$ cat config.mk
export PLATFORM = asap7
export DESIGN_NAME = pool_stream
export DESIGN_NICKNAME = d
export VERILOG_FILES = /design/src/rtl/pool_stream.sv
export SDC_FILE = /design/constraint.sdc
export NUM_CORES = 2
export LEC_CHECK = 0
export BUFFER_PORTS_ARGS = -buffer_cell BUFx2_ASAP7_75t_R
export CORE_ASPECT_RATIO = 1.4
export CORE_MARGIN = 1
export CORE_UTILIZATION = 50
export CORNER = BC
export DETAILED_ROUTE_END_ITERATION = 8
export PLACE_DENSITY = 0.73
export RECOVER_POWER = 100
export SYNTH_ARGS = -nofsm -noshare
export SYNTH_HDL_FRONTEND = slang
export SYNTH_SLANG_ARGS = --single-unit
$ cat constraint.sdc
# times in ps, capacitances in fF
create_clock -name clk -period 950 [get_ports clk]
set_input_delay 95 -clock clk [delete_from_list [all_inputs] [get_ports clk]]
set_output_delay 95 -clock clk [all_outputs]
set_load 0.5 [all_outputs]
$ cat src/rtl/pool_stream.sv
`timescale 1ns/1ps
`default_nettype none
// ============================================================================
// Module   : pool_stream
// Brief    : Streaming KxK, stride-K max/average pooling over raster-order
//            pixels (D parallel channels) using a W/K-entry row buffer.
// Revision : 1.0
// ============================================================================
module pool_stream #(
    parameter int DATA_WIDTH = 16,
    parameter int D          = 6,
    parameter int H          = 28,
    parameter int W          = 28,
    parameter int K          = 2
) (
    input  logic                  clk,
    input  logic                  reset,
    input  logic [D*DATA_WIDTH-1:0] in_data,
    input  logic                  in_valid,
    output logic                  in_ready,
    input  logic                  avg_mode,
    output logic [D*DATA_WIDTH-1:0] out_data,
    output logic                  out_valid,
    input  logic                  out_ready,
    output logic                  out_last
);

    localparam int LOG2K = $clog2(K);
    localparam int SH    = 2 * LOG2K;
    localparam int AW    = DATA_WIDTH + SH;
    localparam int CW    = $clog2(W);
    localparam int RW    = $clog2(H);
    localparam int NWIN  = W / K;
    localparam int RBW   = (NWIN > 1) ? $clog2(NWIN) : 1;

    // Max mode keeps values sign-extended to AW so both modes share storage.
    function automatic logic signed [AW-1:0] f_comb(
        input logic signed [AW-1:0] a,
        input logic signed [AW-1:0] b,
        input logic                 avg
    );
        if (avg)
            return a + b;
        else
            return (a > b) ? a : b;
    endfunction

    logic [CW-1:0]          r_col;
    logic [RW-1:0]          r_row;
    logic                   r_mode;
    logic                   r_out_valid;
    logic                   r_out_last;
    logic [D*DATA_WIDTH-1:0] r_out_data;

    logic                   w_in_ready;
    logic                   w_accept;
    logic [LOG2K-1:0]       w_cph;
    logic [LOG2K-1:0]       w_rph;
    logic                   w_col_first;
    logic                   w_col_ph_last;
    logic                   w_row_ph_first;
    logic                   w_row_ph_last;
    logic                   w_col_end;
    logic                   w_row_end;
    logic                   w_close;
    logic                   w_rb_store;
    logic [RBW-1:0]         w_rb_idx;
    logic [D*DATA_WIDTH-1:0] w_pooled;

    assign w_in_ready     = !r_out_valid || out_ready;
    assign w_accept       = in_valid && w_in_ready;
    assign w_cph          = r_col[LOG2K-1:0];
    assign w_rph          = r_row[LOG2K-1:0];
    assign w_col_first    = (w_cph == '0);
    assign w_col_ph_last  = (w_cph == LOG2K'(K-1));
    assign w_row_ph_first = (w_rph == '0);
    assign w_row_ph_last  = (w_rph == LOG2K'(K-1));
    assign w_col_end      = (r_col == CW'(W-1));
    assign w_row_end      = (r_row == RW'(H-1));
    assign w_close        = w_accept && w_col_ph_last && w_row_ph_last;
    assign w_rb_store     = w_col_ph_last && !w_row_ph_last;
    assign w_rb_idx       = RBW'(r_col >> LOG2K);

    for (genvar c = 0; c < D; c++) begin : g_ch
        logic signed [AW-1:0] r_hacc;
        logic signed [AW-1:0] r_rb [NWIN];
        logic signed [AW-1:0] w_samp;
        logic signed [AW-1:0] w_hv;
        logic signed [AW-1:0] w_rbv;
        logic signed [AW-1:0] w_win;

        assign w_samp = AW'($signed(in_data[c*DATA_WIDTH +: DATA_WIDTH]));
        assign w_hv   = w_col_first ? w_samp : f_comb(r_hacc, w_samp, r_mode);
        assign w_rbv  = r_rb[w_rb_idx];
        assign w_win  = f_comb(w_rbv, w_hv, r_mode);
        // Arithmetic shift floors toward -inf; the quotient always fits DATA_WIDTH.
        assign w_pooled[c*DATA_WIDTH +: DATA_WIDTH] =
            r_mode ? DATA_WIDTH'(w_win >>> SH) : DATA_WIDTH'(w_win);

        always_ff @(posedge clk) begin
            if (w_accept) begin
                r_hacc <= w_hv;
                if (w_rb_store)
                    r_rb[w_rb_idx] <= w_row_ph_first ? w_hv : w_win;
            end
        end
    end

    always_ff @(posedge clk or posedge reset) begin
        if (reset) begin
            r_col       <= '0;
            r_row       <= '0;
            r_mode      <= 1'b0;
            r_out_valid <= 1'b0;
            r_out_last  <= 1'b0;
            r_out_data  <= '0;
        end else begin
            if (w_accept) begin
                if (w_col_end) begin
                    r_col <= '0;
                    r_row <= w_row_end ? '0 : r_row + RW'(1);
                end else begin
                    r_col <= r_col + CW'(1);
                end
                if (r_col == '0 && r_row == '0)
                    r_mode <= avg_mode;
            end
            // A window close always wins; it can only happen when the old
            // output is being transferred or none is pending.
            if (w_close) begin
                r_out_valid <= 1'b1;
                r_out_data  <= w_pooled;
                r_out_last  <= w_col_end && w_row_end;
            end else if (r_out_valid && out_ready) begin
                r_out_valid <= 1'b0;
                r_out_last  <= 1'b0;
            end
        end
    end

    assign in_ready  = w_in_ready;
    assign out_data  = r_out_data;
    assign out_valid = r_out_valid;
    assign out_last  = r_out_last;

endmodule
`default_nettype wire

$ cat asap7_excerpts/config.mk
# From asap7/config.mk (excerpt)
# The design's config.mk overrides what is set with ?=.
export DONT_USE_CELLS          = *x1p*_ASAP7* *xp*_ASAP7*
export DONT_USE_CELLS          += SDF* ICG*
export IO_PLACER_H             ?= M4
export IO_PLACER_V             ?= M5
export PLACE_DENSITY ?= 0.60
export MIN_ROUTING_LAYER       ?= M2
export MIN_CLK_ROUTING_LAYER   ?= M4
export MAX_ROUTING_LAYER       ?= M7
$ cat asap7_excerpts/tech.lef
# From asap7/lef/asap7_tech_1x_201209.lef (excerpt)
LAYER M1
  TYPE ROUTING ;
  DIRECTION VERTICAL ;
  PITCH 0.036 ;
  WIDTH 0.018 ;
END M1
LAYER M2
  TYPE ROUTING ;
  DIRECTION HORIZONTAL ;
  WIDTH 0.018 ;
  PITCH 0.045 0.036 ;
END M2
LAYER M3
  TYPE ROUTING ;
  DIRECTION VERTICAL ;
  PITCH 0.036 ;
  WIDTH 0.018 ;
END M3
LAYER M4
  TYPE ROUTING ;
  DIRECTION HORIZONTAL ;
  PITCH 0.048 ;
  WIDTH 0.024 ;
END M4
LAYER M5
  TYPE ROUTING ;
  DIRECTION VERTICAL ;
  PITCH 0.048 ;
  WIDTH 0.024 ;
END M5
LAYER M6
  TYPE ROUTING ;
  DIRECTION HORIZONTAL ;
  PITCH 0.064 ;
  WIDTH 0.032 ;
END M6
LAYER M7
  TYPE ROUTING ;
  DIRECTION VERTICAL ;
  PITCH 0.064 ;
  WIDTH 0.032 ;
  TYPE ROUTING ;
  DIRECTION VERTICAL ;
END M7
# From asap7/lef/asap7sc7p5t_28_R_1x_220121a.lef (excerpt)
SITE asap7sc7p5t
  CLASS CORE ;
  SIZE 0.054 BY 0.270 ;
END asap7sc7p5t
$ cat asap7_excerpts/setRC.tcl
# From asap7/setRC.tcl (excerpt)
# Resistance in kohm and capacitance in fF, per um of wire. Final timing uses extracted values instead.
set_layer_rc -layer M2 -resistance 4.62311E-02 -capacitance 1.84542E-01
set_layer_rc -layer M3 -resistance 3.63251E-02 -capacitance 1.53955E-01
set_layer_rc -layer M4 -resistance 2.03083E-02 -capacitance 1.89434E-01
set_layer_rc -layer M5 -resistance 1.93005E-02 -capacitance 1.71593E-01
set_layer_rc -layer M6 -resistance 1.18619E-02 -capacitance 1.76146E-01
set_layer_rc -layer M7 -resistance 1.25311E-02 -capacitance 1.47030E-01
set_wire_rc -signal -resistance 3.23151E-02 -capacitance 1.73323E-01
set_wire_rc -clock -resistance 5.13971E-02 -capacitance 1.44549E-01
$ cat asap7_excerpts/cells.lib
/* An excerpt, not the whole library; the values are those that the flow read. It holds, for a
   selection of cell families, the type with the most total area after synthesis. It also covers
   part of the worst setup path after synthesis. Some of that path's arcs have their delay table,
   with only the index points near the path's slews and loads. Where several tables fit an arc's
   edges, the slowest sets its delay; tables that set no delay on this path are left out. The other
   tables are samples, cut to their first index points. Units and nominal conditions, the same in
   each file, are given once. Everything else is left out. */
/* asap7/lib/NLDM/asap7sc7p5t_AO_RVT_FF_nldm_211120.lib.gz */
library (asap7sc7p5t_AO_RVT_FF_nldm_211120) {
  delay_model : table_lookup;
  capacitive_load_unit (1,ff);
  leakage_power_unit : "1pW";
  time_unit : "1ps";
  voltage_unit : "1V";
  nom_temperature : 0;
  nom_voltage : 0.77;
  operating_conditions (PVT_0P77V_0C) {
    process : 1;
    temperature : 0;
    voltage : 0.77;
  }
  lu_table_template (delay_template_7x7_x1) {
    variable_1 : input_net_transition;
    variable_2 : total_output_net_capacitance;
  }
  power_lut_template (power_template_7x7_x1) {
    variable_1 : input_transition_time;
    variable_2 : total_output_net_capacitance;
  }
  cell (AO21x1_ASAP7_75t_R) {
    area : 0.08748;
    leakage_power () {
      value : 82.0151;
    }
    pin (Y) {
      direction : output;
      function : "(A1 * A2) + (B)";
      max_capacitance : 46.08;
      internal_power () {
        related_pin : "B";
        when : "(!A1 * !A2)";
        rise_power (power_template_7x7_x1) {
          index_1 ("5, 10, 20");
          index_2 ("0.72, 1.44");
          values ( \
            "0.124563, 0.130423", \
            "0.118582, 0.123404", \
            "0.11508, 0.119451" \
          );
        }
      }
    }
    pin (A1) {
      direction : input;
      capacitance : 0.620008;
      rise_capacitance : 0.620008;
      fall_capacitance : 0.611597;
    }
    pin (A2) {
      direction : input;
      capacitance : 0.634173;
      rise_capacitance : 0.634173;
      fall_capacitance : 0.634001;
    }
    pin (B) {
      direction : input;
      capacitance : 0.634463;
      rise_capacitance : 0.626818;
      fall_capacitance : 0.634463;
    }
  }
  cell (AOI211x1_ASAP7_75t_R) {
    area : 0.17496;
    pin (Y) {
      direction : output;
      function : "(!A1 * !B * !C) + (!A2 * !B * !C)";
      max_capacitance : 46.08;
      timing () {
        related_pin : "C";
        timing_sense : negative_unate;
        timing_type : combinational;
        when : "(!A1 * A2 * !B)";
        cell_fall (delay_template_7x7_x1) {
          index_1 ("5, 10, 20");
          index_2 ("1.44, 2.88, 5.76");
          values ( \
            "7.70586, 11.1809, 17.9548", \
            "9.24734, 12.6983, 19.5069", \
            "11.7514, 15.8443, 22.7371" \
          );
        }
      }
    }
    pin (A1) {
      direction : input;
      capacitance : 0.91577;
      rise_capacitance : 0.9071;
      fall_capacitance : 0.91577;
    }
    pin (A2) {
      direction : input;
      capacitance : 0.997;
      rise_capacitance : 0.981187;
      fall_capacitance : 0.997;
    }
    pin (B) {
      direction : input;
      capacitance : 0.975073;
      rise_capacitance : 0.958762;
      fall_capacitance : 0.975073;
    }
    pin (C) {
      direction : input;
      capacitance : 1.05968;
      rise_capacitance : 1.05968;
      fall_capacitance : 1.05803;
    }
  }
}
/* asap7/lib/NLDM/asap7sc7p5t_INVBUF_RVT_FF_nldm_220122.lib.gz */
library (asap7sc7p5t_INVBUF_RVT_FF_nldm_211120) {
  lu_table_template (delay_template_7x7_x1) {
    variable_1 : input_net_transition;
    variable_2 : total_output_net_capacitance;
  }
  cell (BUFx2_ASAP7_75t_R) {
    area : 0.0729;
    leakage_power () {
      value : 86.9786;
    }
    pin (Y) {
      direction : output;
      function : "A";
      max_capacitance : 92.16;
    }
    pin (A) {
      direction : input;
      capacitance : 0.577042;
      rise_capacitance : 0.577042;
      fall_capacitance : 0.576706;
    }
  }
  cell (BUFx6f_ASAP7_75t_R) {
    area : 0.1458;
    pin (Y) {
      direction : output;
      function : "A";
      max_capacitance : 184.32;
      timing () {
        related_pin : "A";
        timing_sense : positive_unate;
        timing_type : combinational;
        cell_fall (delay_template_7x7_x1) {
          index_1 ("10, 20");
          index_2 ("2.88, 5.76");
          values ( \
            "13.3651, 14.9841", \
            "16.4406, 18.0847" \
          );
        }
      }
    }
    pin (A) {
      direction : input;
      capacitance : 1.33316;
      rise_capacitance : 1.33316;
      fall_capacitance : 1.32962;
    }
  }
}
/* asap7/lib/NLDM/asap7sc7p5t_OA_RVT_FF_nldm_211120.lib.gz */
library (asap7sc7p5t_OA_RVT_FF_nldm_211120) {
  lu_table_template (delay_template_7x7_x1) {
    variable_1 : input_net_transition;
    variable_2 : total_output_net_capacitance;
  }
  cell (OA211x2_ASAP7_75t_R) {
    area : 0.11664;
    pin (Y) {
      direction : output;
      function : "(A1 * B * C) + (A2 * B * C)";
      max_capacitance : 92.16;
      timing () {
        related_pin : "A1";
        timing_sense : positive_unate;
        timing_type : combinational;
        cell_rise (delay_template_7x7_x1) {
          index_1 ("10, 20");
          index_2 ("1.44, 2.88");
          values ( \
            "20.7787, 23.5675", \
            "23.5121, 26.3686" \
          );
        }
      }
    }
    pin (A1) {
      direction : input;
      capacitance : 0.541166;
      rise_capacitance : 0.536639;
      fall_capacitance : 0.541166;
    }
    pin (A2) {
      direction : input;
      capacitance : 0.570419;
      rise_capacitance : 0.570067;
      fall_capacitance : 0.570419;
    }
    pin (B) {
      direction : input;
      capacitance : 0.437017;
      rise_capacitance : 0.437017;
      fall_capacitance : 0.430291;
    }
    pin (C) {
      direction : input;
      capacitance : 0.447261;
      rise_capacitance : 0.447261;
      fall_capacitance : 0.439142;
    }
  }
  cell (OA21x2_ASAP7_75t_R) {
    area : 0.10206;
    leakage_power () {
      value : 118.393;
    }
    pin (Y) {
      direction : output;
      function : "(A1 * B) + (A2 * B)";
      max_capacitance : 92.16;
    }
    pin (A1) {
      direction : input;
      capacitance : 0.618357;
      rise_capacitance : 0.61012;
      fall_capacitance : 0.618357;
    }
    pin (A2) {
      direction : input;
      capacitance : 0.64849;
      rise_capacitance : 0.64849;
      fall_capacitance : 0.648421;
    }
    pin (B) {
      direction : input;
      capacitance : 0.636321;
      rise_capacitance : 0.636321;
      fall_capacitance : 0.629252;
    }
  }
}
/* asap7/lib/NLDM/asap7sc7p5t_SIMPLE_RVT_FF_nldm_211120.lib.gz */
library (asap7sc7p5t_SIMPLE_RVT_FF_nldm_250407) {
  lu_table_template (delay_template_7x7) {
    variable_1 : input_net_transition;
    variable_2 : total_output_net_capacitance;
  }
  cell (NAND2x1_ASAP7_75t_R) {
    area : 0.08748;
    cell_leakage_power : 73.0228;
    leakage_power () {
      value : 73.0228;
    }
    pin (Y) {
      direction : output;
      function : "(!A) + (!B)";
      max_capacitance : 46.08;
    }
    pin (A) {
      direction : input;
      capacitance : 1.07898;
      rise_capacitance : 1.07898;
      fall_capacitance : 1.04531;
    }
    pin (B) {
      direction : input;
      capacitance : 1.08055;
      rise_capacitance : 1.07894;
      fall_capacitance : 1.08055;
    }
  }
  cell (NAND3x1_ASAP7_75t_R) {
    area : 0.16038;
    pin (Y) {
      direction : output;
      function : "(!A) + (!B) + (!C)";
      max_capacitance : 46.08;
      timing () {
        related_pin : "C";
        timing_sense : negative_unate;
        timing_type : combinational;
        cell_rise (delay_template_7x7) {
          index_1 ("5, 10, 20, 40");
          index_2 ("1.44, 2.88, 5.76");
          values ( \
            "12.9302, 16.903, 24.6576", \
            "14.5585, 18.5541, 26.3416", \
            "17.9823, 21.9882, 29.7872", \
            "23.981, 28.7165, 36.8085" \
          );
        }
      }
    }
    pin (A) {
      direction : input;
      capacitance : 1.42068;
      rise_capacitance : 1.41627;
      fall_capacitance : 1.42068;
    }
    pin (B) {
      direction : input;
      capacitance : 1.38196;
      rise_capacitance : 1.38196;
      fall_capacitance : 1.33708;
    }
    pin (C) {
      direction : input;
      capacitance : 1.33341;
      rise_capacitance : 1.33341;
      fall_capacitance : 1.28371;
    }
  }
  cell (OR4x1_ASAP7_75t_R) {
    area : 0.10206;
    pin (Y) {
      direction : output;
      function : "(A) + (B) + (C) + (D)";
      max_capacitance : 46.08;
      timing () {
        related_pin : "B";
        timing_sense : positive_unate;
        timing_type : combinational;
        cell_fall (delay_template_7x7) {
          index_1 ("10, 20, 40");
          index_2 ("0.72, 1.44, 2.88");
          values ( \
            "24.6858, 27.5613, 32.2623", \
            "26.8262, 29.6945, 34.3977", \
            "30.6761, 33.656, 38.4304" \
          );
        }
      }
    }
    pin (A) {
      direction : input;
      capacitance : 0.65693;
      rise_capacitance : 0.65693;
      fall_capacitance : 0.65538;
    }
    pin (B) {
      direction : input;
      capacitance : 0.613645;
      rise_capacitance : 0.602144;
      fall_capacitance : 0.613645;
    }
    pin (C) {
      direction : input;
      capacitance : 0.612334;
      rise_capacitance : 0.599666;
      fall_capacitance : 0.612334;
    }
    pin (D) {
      direction : input;
      capacitance : 0.630443;
      rise_capacitance : 0.61667;
      fall_capacitance : 0.630443;
    }
  }
  cell (XNOR2x2_ASAP7_75t_R) {
    area : 0.16038;
    pin (Y) {
      direction : output;
      function : "(A * B) + (!A * !B)";
      max_capacitance : 92.16;
      timing () {
        related_pin : "A";
        timing_sense : positive_unate;
        timing_type : combinational;
        when : "B";
        cell_fall (delay_template_7x7) {
          index_1 ("10, 20, 40");
          index_2 ("1.44, 2.88");
          values ( \
            "20.3471, 22.9369", \
            "22.6129, 25.1896", \
            "26.4288, 29.0788" \
          );
        }
      }
    }
    pin (A) {
      direction : input;
      capacitance : 1.08224;
      rise_capacitance : 1.07583;
      fall_capacitance : 1.08224;
    }
    pin (B) {
      direction : input;
      capacitance : 1.01434;
      rise_capacitance : 1.01434;
      fall_capacitance : 0.918217;
    }
  }
}
/* asap7/lib/NLDM/asap7sc7p5t_SEQ_RVT_FF_nldm_220123.lib */
library (asap7sc7p5t_SEQ_RVT_FF_nldm_220123) {
  power_lut_template (passive_power_template_7x1) {
    variable_1 : input_transition_time;
  }
  cell (DFFHQNx1_ASAP7_75t_R) {
    area : 0.2916;
    leakage_power () {
      value : 150.698;
    }
    pin (QN) {
      direction : output;
      function : "IQN";
      max_capacitance : 46.08;
    }
    pin (CLK) {
      direction : input;
      capacitance : 0.52201;
      rise_capacitance : 0.517449;
      fall_capacitance : 0.52201;
      internal_power () {
        when : "(!D * !QN)";
        fall_power (passive_power_template_7x1) {
          index_1 ("5, 10, 20");
          values ( \
            "0.729938, 0.724046, 0.718802" \
          );
        }
      }
    }
    pin (D) {
      direction : input;
      capacitance : 0.62135;
      rise_capacitance : 0.62135;
      fall_capacitance : 0.619256;
    }
    ff (IQN,IQNN) {
      clocked_on : "CLK";
      next_state : "!D";
    }
  }
}
# --- After elaboration in Yosys (flattened, before gate mapping) ---
# Memory sizes are Yosys's and may differ from the RTL's.
# Cells that the tools add are included.
op_classes:
  add_sub_neg: 14
  magnitude_cmp: 12
  n_eq_ne: 2
  n_mux: 50
  reduce_logical: 15
op_table:
  columns: ["op", "n"]
  rows:
  - ["$mux 18", 36]
  - ["$add 18x16->18", 6]
  - ["$add 18x18->18", 6]
  - ["$gt 18x16->1", 6]
  - ["$gt 18x18->1", 6]
  - ["$mux 16", 6]
  - ["$add 5x1->5 const B", 2]
  - ["$eq 5x5->1 const B", 2]
  - ["$logic_not 5->1", 2]
  - ["$mux 5", 2]
  - ["$logic_and 1x1->1", 7]
  - ["$mux 1", 6]
  - ["$reduce_and 2->1", 2]
  - ["$logic_not 1->1", 2]
  - ["$reduce_bool 2->1", 1]
  - ["$logic_or 1x1->1", 1]
totals:
  regBits: 217
  ramBits: 1512
  in_bits: 101
  output_inout_bits: 99
  elab_cells: 111
  mem_count: 6
memory_table:
  columns: ["memory", "depth", "width", "rd", "rd_clocked_by_memory_dff", "wr", "line_no", "text"]
  rows:
  - ["g_ch[0].r_rb", 14, 18, 1, 0, 1, "86", "logic signed [AW-1:0] r_rb [NWIN];"]
  - ["g_ch[1].r_rb", 14, 18, 1, 0, 1, "86", null]
  - ["g_ch[2].r_rb", 14, 18, 1, 0, 1, "86", null]
  - ["g_ch[3].r_rb", 14, 18, 1, 0, 1, "86", null]
  - ["g_ch[4].r_rb", 14, 18, 1, 0, 1, "86", null]
  - ["g_ch[5].r_rb", 14, 18, 1, 0, 1, "86", null]

# --- Depth between registers and ports, before layout ---
logic_depth:
  depth_word: 8
  ltp_mapped: 27
  ltp_nobuf: 24

# --- Worst setup path after synthesis ---
# OpenSTA, ideal clock, no wires.
synth_path:
  kind: "input to register"
  from: "input port in_data[85]"
  to: "memory g_ch[5].r_rb[1][15] (netlist name)"
  setup_time_ps: 8.1
  t_arrival_ps: 690.5
  required_ps: 941.9
  path_slack_ps: 251.4
  stages: 27
  n_path_buf: 3
  cell_sequence: "BUFx3 -> XNOR2x2 -> OR4x1 -> NOR3x1 -> AOI21x1 -> OA211x2 -> BUFx6f -> AO22x2 -> AOI221x1 -> NAND2x1 -> FAx1 -> INVx1 -> FAx1 -> INVx1 -> OR4x1 -> NAND3x1 -> OA31x2 -> OA211x2 -> OR3x1 -> OA21x2 -> AOI211x1 -> OR4x1 -> XNOR2x2 -> OA33x2 -> OA211x2 -> BUFx3 -> AO21x1"
synth_via:
  elab_chain_cells: 8
  word_cells_on_any_way: 10
  classes_between: "add/sub: 2; order compare: 2; mux: 6"
synth_lines:
  columns: ["item", "line_no", "text"]
  rows:
  - ["start: declaration", "18", "input logic [D*DATA_WIDTH-1:0] in_data,"]
  - ["$gt 18x16->1", "45", "return (a > b) ? a : b;"]
  - ["$mux 18", "45", null]
  - ["$mux 18", "42", "if (avg)"]
  - ["$mux 18 (*)", "93", "assign w_hv = w_col_first ? w_samp : f_comb(r_hacc, w_samp, r_mode);"]
  - ["$gt 18x18->1", "45", null]
  - ["$mux 18", "45", null]
  - ["$mux 18", "42", null]
  - ["$mux 18 (*)", "104", "r_rb[w_rb_idx] <= w_row_ph_first ? w_hv : w_win;"]
  - ["end: declaration", "86", null]
# Every way passes the cells marked *; elsewhere a longest branch is shown, timed or not.

# --- Final worst setup path ---
layout_path:
  from: "register r_out_valid, in the netlist out_valid"
  to: "memory g_ch[0].r_rb[10][2] (netlist name)"
layout_via:
  elab_chain_cells: 5
layout_lines:
  columns: ["item", "line_no", "text"]
  rows:
  - ["start: declaration", "51", "logic r_out_valid;"]
  - ["start signal: assignment", "114", "r_out_valid <= 1'b0;"]
  - ["start signal: assignment", "131", "r_out_valid <= 1'b1;"]
  - ["start signal: assignment", "135", "r_out_valid <= 1'b0;"]
  - ["$logic_not 1->1", "70", "assign w_in_ready = !r_out_valid || out_ready;"]
  - ["$logic_or 1x1->1", "70", null]
  - ["$logic_and 1x1->1", "71", "assign w_accept = in_valid && w_in_ready;"]
  - ["$mux 1", "101", "if (w_accept) begin"]
  - ["$mux 1", "104", null]
  - ["end: declaration", "86", null]
# No other way between the ends.

# --- Use of the excerpt's cells after synthesis ---
synth_cells_by_type:
  columns: ["lib_cell", "n", "area_um2"]
  rows:
  - ["DFFHQNx1", 1620, 472.392]
  - ["AO21x1", 1565, 136.906]
  - ["OA21x2", 1174, 119.818]
  - ["NAND2x1", 1178, 103.051]
  - ["BUFx2", 1062, 77.420]
  - ["OA211x2", 577, 67.301]
  - ["XNOR2x2", 248, 39.774]
  - ["OR4x1", 118, 12.043]
  - ["AOI211x1", 68, 11.897]
  - ["NAND3x1", 25, 4.010]
  - ["BUFx6f", 17, 2.479]
  - ["types not in the excerpt (45)", 4928, 502.266]
  - ["all cells", 12580, 1549.358]

# --- Slew, load and delay along the worst setup path after synthesis ---
# OpenSTA, ideal clock, no wires.
synth_launch:
  kind: "input to register"
  input_arrival_ps: 95.0
synth_path_arcs:
  columns: ["lib_cell", "pins", "edge_in_out", "input_transition_ps", "fanout", "output_load_fF", "arc_delay_ps", "out_arrival_ps"]
  rows:
  - ["BUFx3", "A->Y", "rise->rise", 0.0, 9, 7.44, 16.2, 111.2]
  - ["XNOR2x2", "B->Y", "rise->fall", 17.9, 5, 3.03, 30.1, 141.3]
  - ["OR4x1", "B->Y", "fall->fall", 12.9, 2, 2.79, 32.6, 173.9]
  - ["NOR3x1", "B->Y", "fall->rise", 20.3, 4, 4.03, 20.7, 194.6]
  - ["AOI21x1", "A2->Y", "rise->fall", 30.8, 9, 5.03, 19.6, 214.1]
  - ["OA211x2", "C->Y", "fall->fall", 34.5, 2, 1.76, 37.8, 251.9]
  - ["BUFx6f", "A->Y", "fall->fall", 12.2, 10, 5.55, 15.6, 267.5]
  - ["AO22x2", "B1->Y", "fall->fall", 8.2, 1, 0.98, 18.9, 286.4]
  - ["AOI221x1", "B1->Y", "fall->rise", 7.4, 8, 5.75, 29.3, 315.7]
  - ["NAND2x1", "B->Y", "rise->fall", 57.4, 2, 2.78, 18.8, 334.5]
  - ["FAx1", "B->CON", "fall->rise", 25.5, 3, 1.76, 26.5, 361.0]
  - ["INVx1", "A->Y", "rise->fall", 37.4, 1, 2.24, 15.7, 376.7]
  - ["[... 3 more ...]", null, null, null, null, null, null, null]
  - ["NAND3x1", "C->Y", "fall->rise", 13.1, 2, 1.57, 16.0, 458.0]
  - ["OA31x2", "A2->Y", "rise->rise", 20.1, 4, 2.29, 25.3, 483.3]
  - ["OA211x2", "A1->Y", "rise->rise", 12.3, 1, 0.63, 19.8, 503.2]
  - ["OR3x1", "C->Y", "rise->rise", 7.8, 2, 1.23, 13.2, 516.4]
  - ["OA21x2", "A1->Y", "rise->rise", 9.8, 3, 2.78, 19.6, 536.0]
  - ["AOI211x1", "C->Y", "rise->fall", 12.6, 3, 1.75, 10.7, 546.7]
  - ["OR4x1", "B->Y", "fall->fall", 26.9, 3, 2.78, 35.5, 582.1]
  - ["XNOR2x2", "A->Y", "fall->fall", 20.4, 1, 0.61, 21.2, 603.3]
  - ["OA33x2", "B1->Y", "fall->fall", 6.9, 1, 0.57, 24.4, 627.7]
  - ["OA211x2", "A2->Y", "fall->fall", 9.7, 5, 3.23, 26.8, 654.6]
  - ["BUFx3", "A->Y", "fall->fall", 15.8, 10, 6.34, 20.4, 674.9]
  - ["AO21x1", "A2->Y", "fall->fall", 13.8, 1, 0.62, 15.6, 690.5]
synth_path_end:
  t_arrival_ps: 690.5
  required_ps: 941.9
  path_slack_ps: 251.4

==> impl_metrics.py <==
metrics = {
    "synthesis": {
        "syn_inst": 12600,
        "avgSynthCellArea_um2": 0.123,
        "yosysWarnings": 1,
        "mappedNetlistArea_um2": 1550,
        "yosysSeqAreaShare_pct": 33.2,
        "ys_async_sr_fraction_pct": 6.30,
        "ys.flop_type": "DFFHQNx1",
        "synth-seq-cells": 1729,
        "yosysUniqueCellTypes": 56,
    },
    "global_route": {
        "grt_first_pass_wirelength_um": 61000,
        "grt.overflow.total": 0,
        "grt_util_all_layers_pct": 14.5,
        "grt_pass1_vias": 102000,
        "grt_max_degree": 137,
    },
    "clock_tree": {
        "clkTransAtPathRegs_ps": 16,
        "cts_root_buf": "BUFx16f",
        "cts_made_buffers": 81,
        "cts_setup_buffers": 0,
        "cts_buffer_depth": 3,
        "ctsHoldBuffers": 0,
        "ctsResizeCount": 0,
        "insertion_delay_ps": 91,
        "cts_tree": "done",
        "ctsHtreeMaxLevel": 3,
        "clkSinkCount": 1729,
    },
    "worst_setup_path": {
        "crit_required_ps": 1026,
        "cp.arrival_ps": 938,
        "max_stage_delay_ps": 272,
        "crit_fanout": 78,
        "cp_slowest_cell": "OR3x1",
        "worstSetupEndpointType": "register",
        "critPathKind": "reg -> reg",
        "cp_cell_sequence": "OR2x2 -> BUFx2 -> NAND2x1 -> OR3x1 -> OR3x1 -> BUFx2 -> AND2x2 -> AO21x1",
        "ff2ff_setup_slack_ps": 88,
        "worstSetupStartpointType": "register",
    },
    "timing": {
        "skew_ps": 14.6,
        "rsz0062_at_grt": "false",
        "setup-tns-final_ps": 0,
        "finalWorstSetupSlack_ps": 87.7,
        "max_freq_ghz": 1.16,
        "worstMarginPinSlew_ps": 676,
        "final-setup-viol-count": 0,
        "fin_crit_ps": 862,
        "final.period_utilization_pct": 90.8,
        "slew_headroom_pct": -111,
        "hold_viol": 0,
        "drv_slew": 1725,
    },
    "status": {
        "outcome": "complete, but fails checks",
        "violations": "capacitance limit, slew limit",
    },
    "final_layout": {
        "final_area_um2": 1560,
        "mostFrequentLayoutCell": "DFFHQNx1",
        "final_cell_mix": "DFFHQNx1 (1,620), AO21x1 (1,566), NAND2x1 (1,176), OA21x2 (1,174), INVx1 (876)",
        "final_nets": 12100,
        "antenna_cells": 0,
        "drive_gt1_share_pct": 32.2,
        "area_growth_pct": 0.981,
    },
    "placement": {
        "pre_cts_ws_ps": 182,
        "dpl.hpwl_um": 27000,
        "place_area_um2": 1520,
        "routabilityCongestion": 0.604,
        "io_buffers": 199,
    },
    "routing": {
        "wirelength_um": 42500,
        "wl_m2_um": 14400,
        "drc": 0,
        "ant_nets": 0,
        "routed_via_density": 9.29,
        "vias": 118000,
        "m4_length_um": 6320,
        "dr_wl_m3_um": 20900,
        "drt_iter0_drc": 2950,
        "wl_per_cell_um": 3.36,
        "first_pass_iters": 6,
    },
    "die": {
        "start_util_pct": 50.3,
        "die_w_um": 49.0,
        "fp.dieArea_um2": 3330,
        "io_pins": 200,
        "core_area_um2": 3080,
        "std_cell_rows": 243,
        "die_y_um": 67.9,
    },
    "hold_path": {
        "hold_path.class": "in -> reg",
    },
    "flow_run": {
        "cap_violations": 23,
    },
}
Yosys cell counts (59+ instances only):
cell	count	area, um2
AND2x2	715	62.5
AND3x1	224	19.6
AND4x1	159	16.2
AO21x1	1565	137
AO221x1	102	14.9
AO22x1	113	14.8
AO32x1	59	6.88
AOI211x1	68	11.9
AOI21x1	290	33.8
BUFx2	1062	77.4
DFFASRHQNx1	109	41.3
DFFHQNx1	1620	472
INVx1	879	38.4
MAJx2	171	22.4
NAND2x1	1178	103
NOR2x1	857	75.0
OA211x2	577	67.3
OA21x2	1174	120
OA22x2	75	10.9
OAI21x1	185	21.6
OR2x2	230	20.1
OR3x1	279	24.4
OR4x1	118	12.0
XNOR2x2	248	39.8
XOR2x2	67	10.7
sequential cells by signal, indices dropped and copies added (netlist names):
signal / flops
g_ch.r_hacc: 108
g_ch.r_rb: 1512
out_data: 96
out_last: 1
out_valid: 1
r_col: 5
r_mode: 1
r_row: 5
layout make-up:
class / count / area, um2
tie: 109 / 4.77
inverter: 880 / 38.6
sequential: 1729 / 514
clock inverter: 32 / 4.99
fill: 14800 / 1520
multi-input combinational: 8859 / 915
timing repair buffer: 321 / 26.6
tap: 608 / 17.7
clock buffer: 117 / 43.2
final timing paths:
path                                     start             endpoint  cells past startpoint
setup / recovery                     out_valid  g_ch[0].r_rb[10][2]                      8
hold / removal                       out_ready             out_last                      3
setup reg to reg                     out_valid  g_ch[0].r_rb[10][2]                      8
hold reg to reg            g_ch[1].r_rb[2][17]  g_ch[1].r_rb[2][17]                      1
max in group asynchronous                reset         out_data[23]                      3
min in group asynchronous                reset         out_data[72]                      2
routing by layer:
metal  vias to the layer above  track usage, %  share of wire, %
M5                          11            1.95               1.9
M7                           -         0.00821            0.0024
M1                       41900               -                 -
M3                        9515            30.4                49
M4                         680            4.35                15
M6                           4         0.00919             0.026
M2                       65500            33.5                34
cells by family after synthesis:
family,Yosys count,synth area share [%]
compound gates,4474,31.5
fa+ha+maj,187,1.66
flops,1729,33.2
simple gates,3876,22.5
xor+xnor,322,3.34
other cells,1,0.00282
buf+inv,1991,7.83
through the flow:
step / hold slack [ps] / util, % / std cells
after floorplan: 34.0 / - / 12700
after global placement: 34.8 / 49.3 / 12500
after detailed placement: 35.2 / 49.3 / 12500
after CTS: 0.410 / 50.9 / 12700
after global routing: 20.2 / 50.8 / 12700
final: 29.8 / 50.8 / 12700
worst max-delay path, delay by kind of cell (launching register included):
kind            cells  cell delay (ps)
compound gates      1               12
buf+inv             2              160
flops               1               44
simple gates        5              541
Power is not shown: default switching activity piles up to over one toggle a cycle in this logic, so the estimate is an artifact.
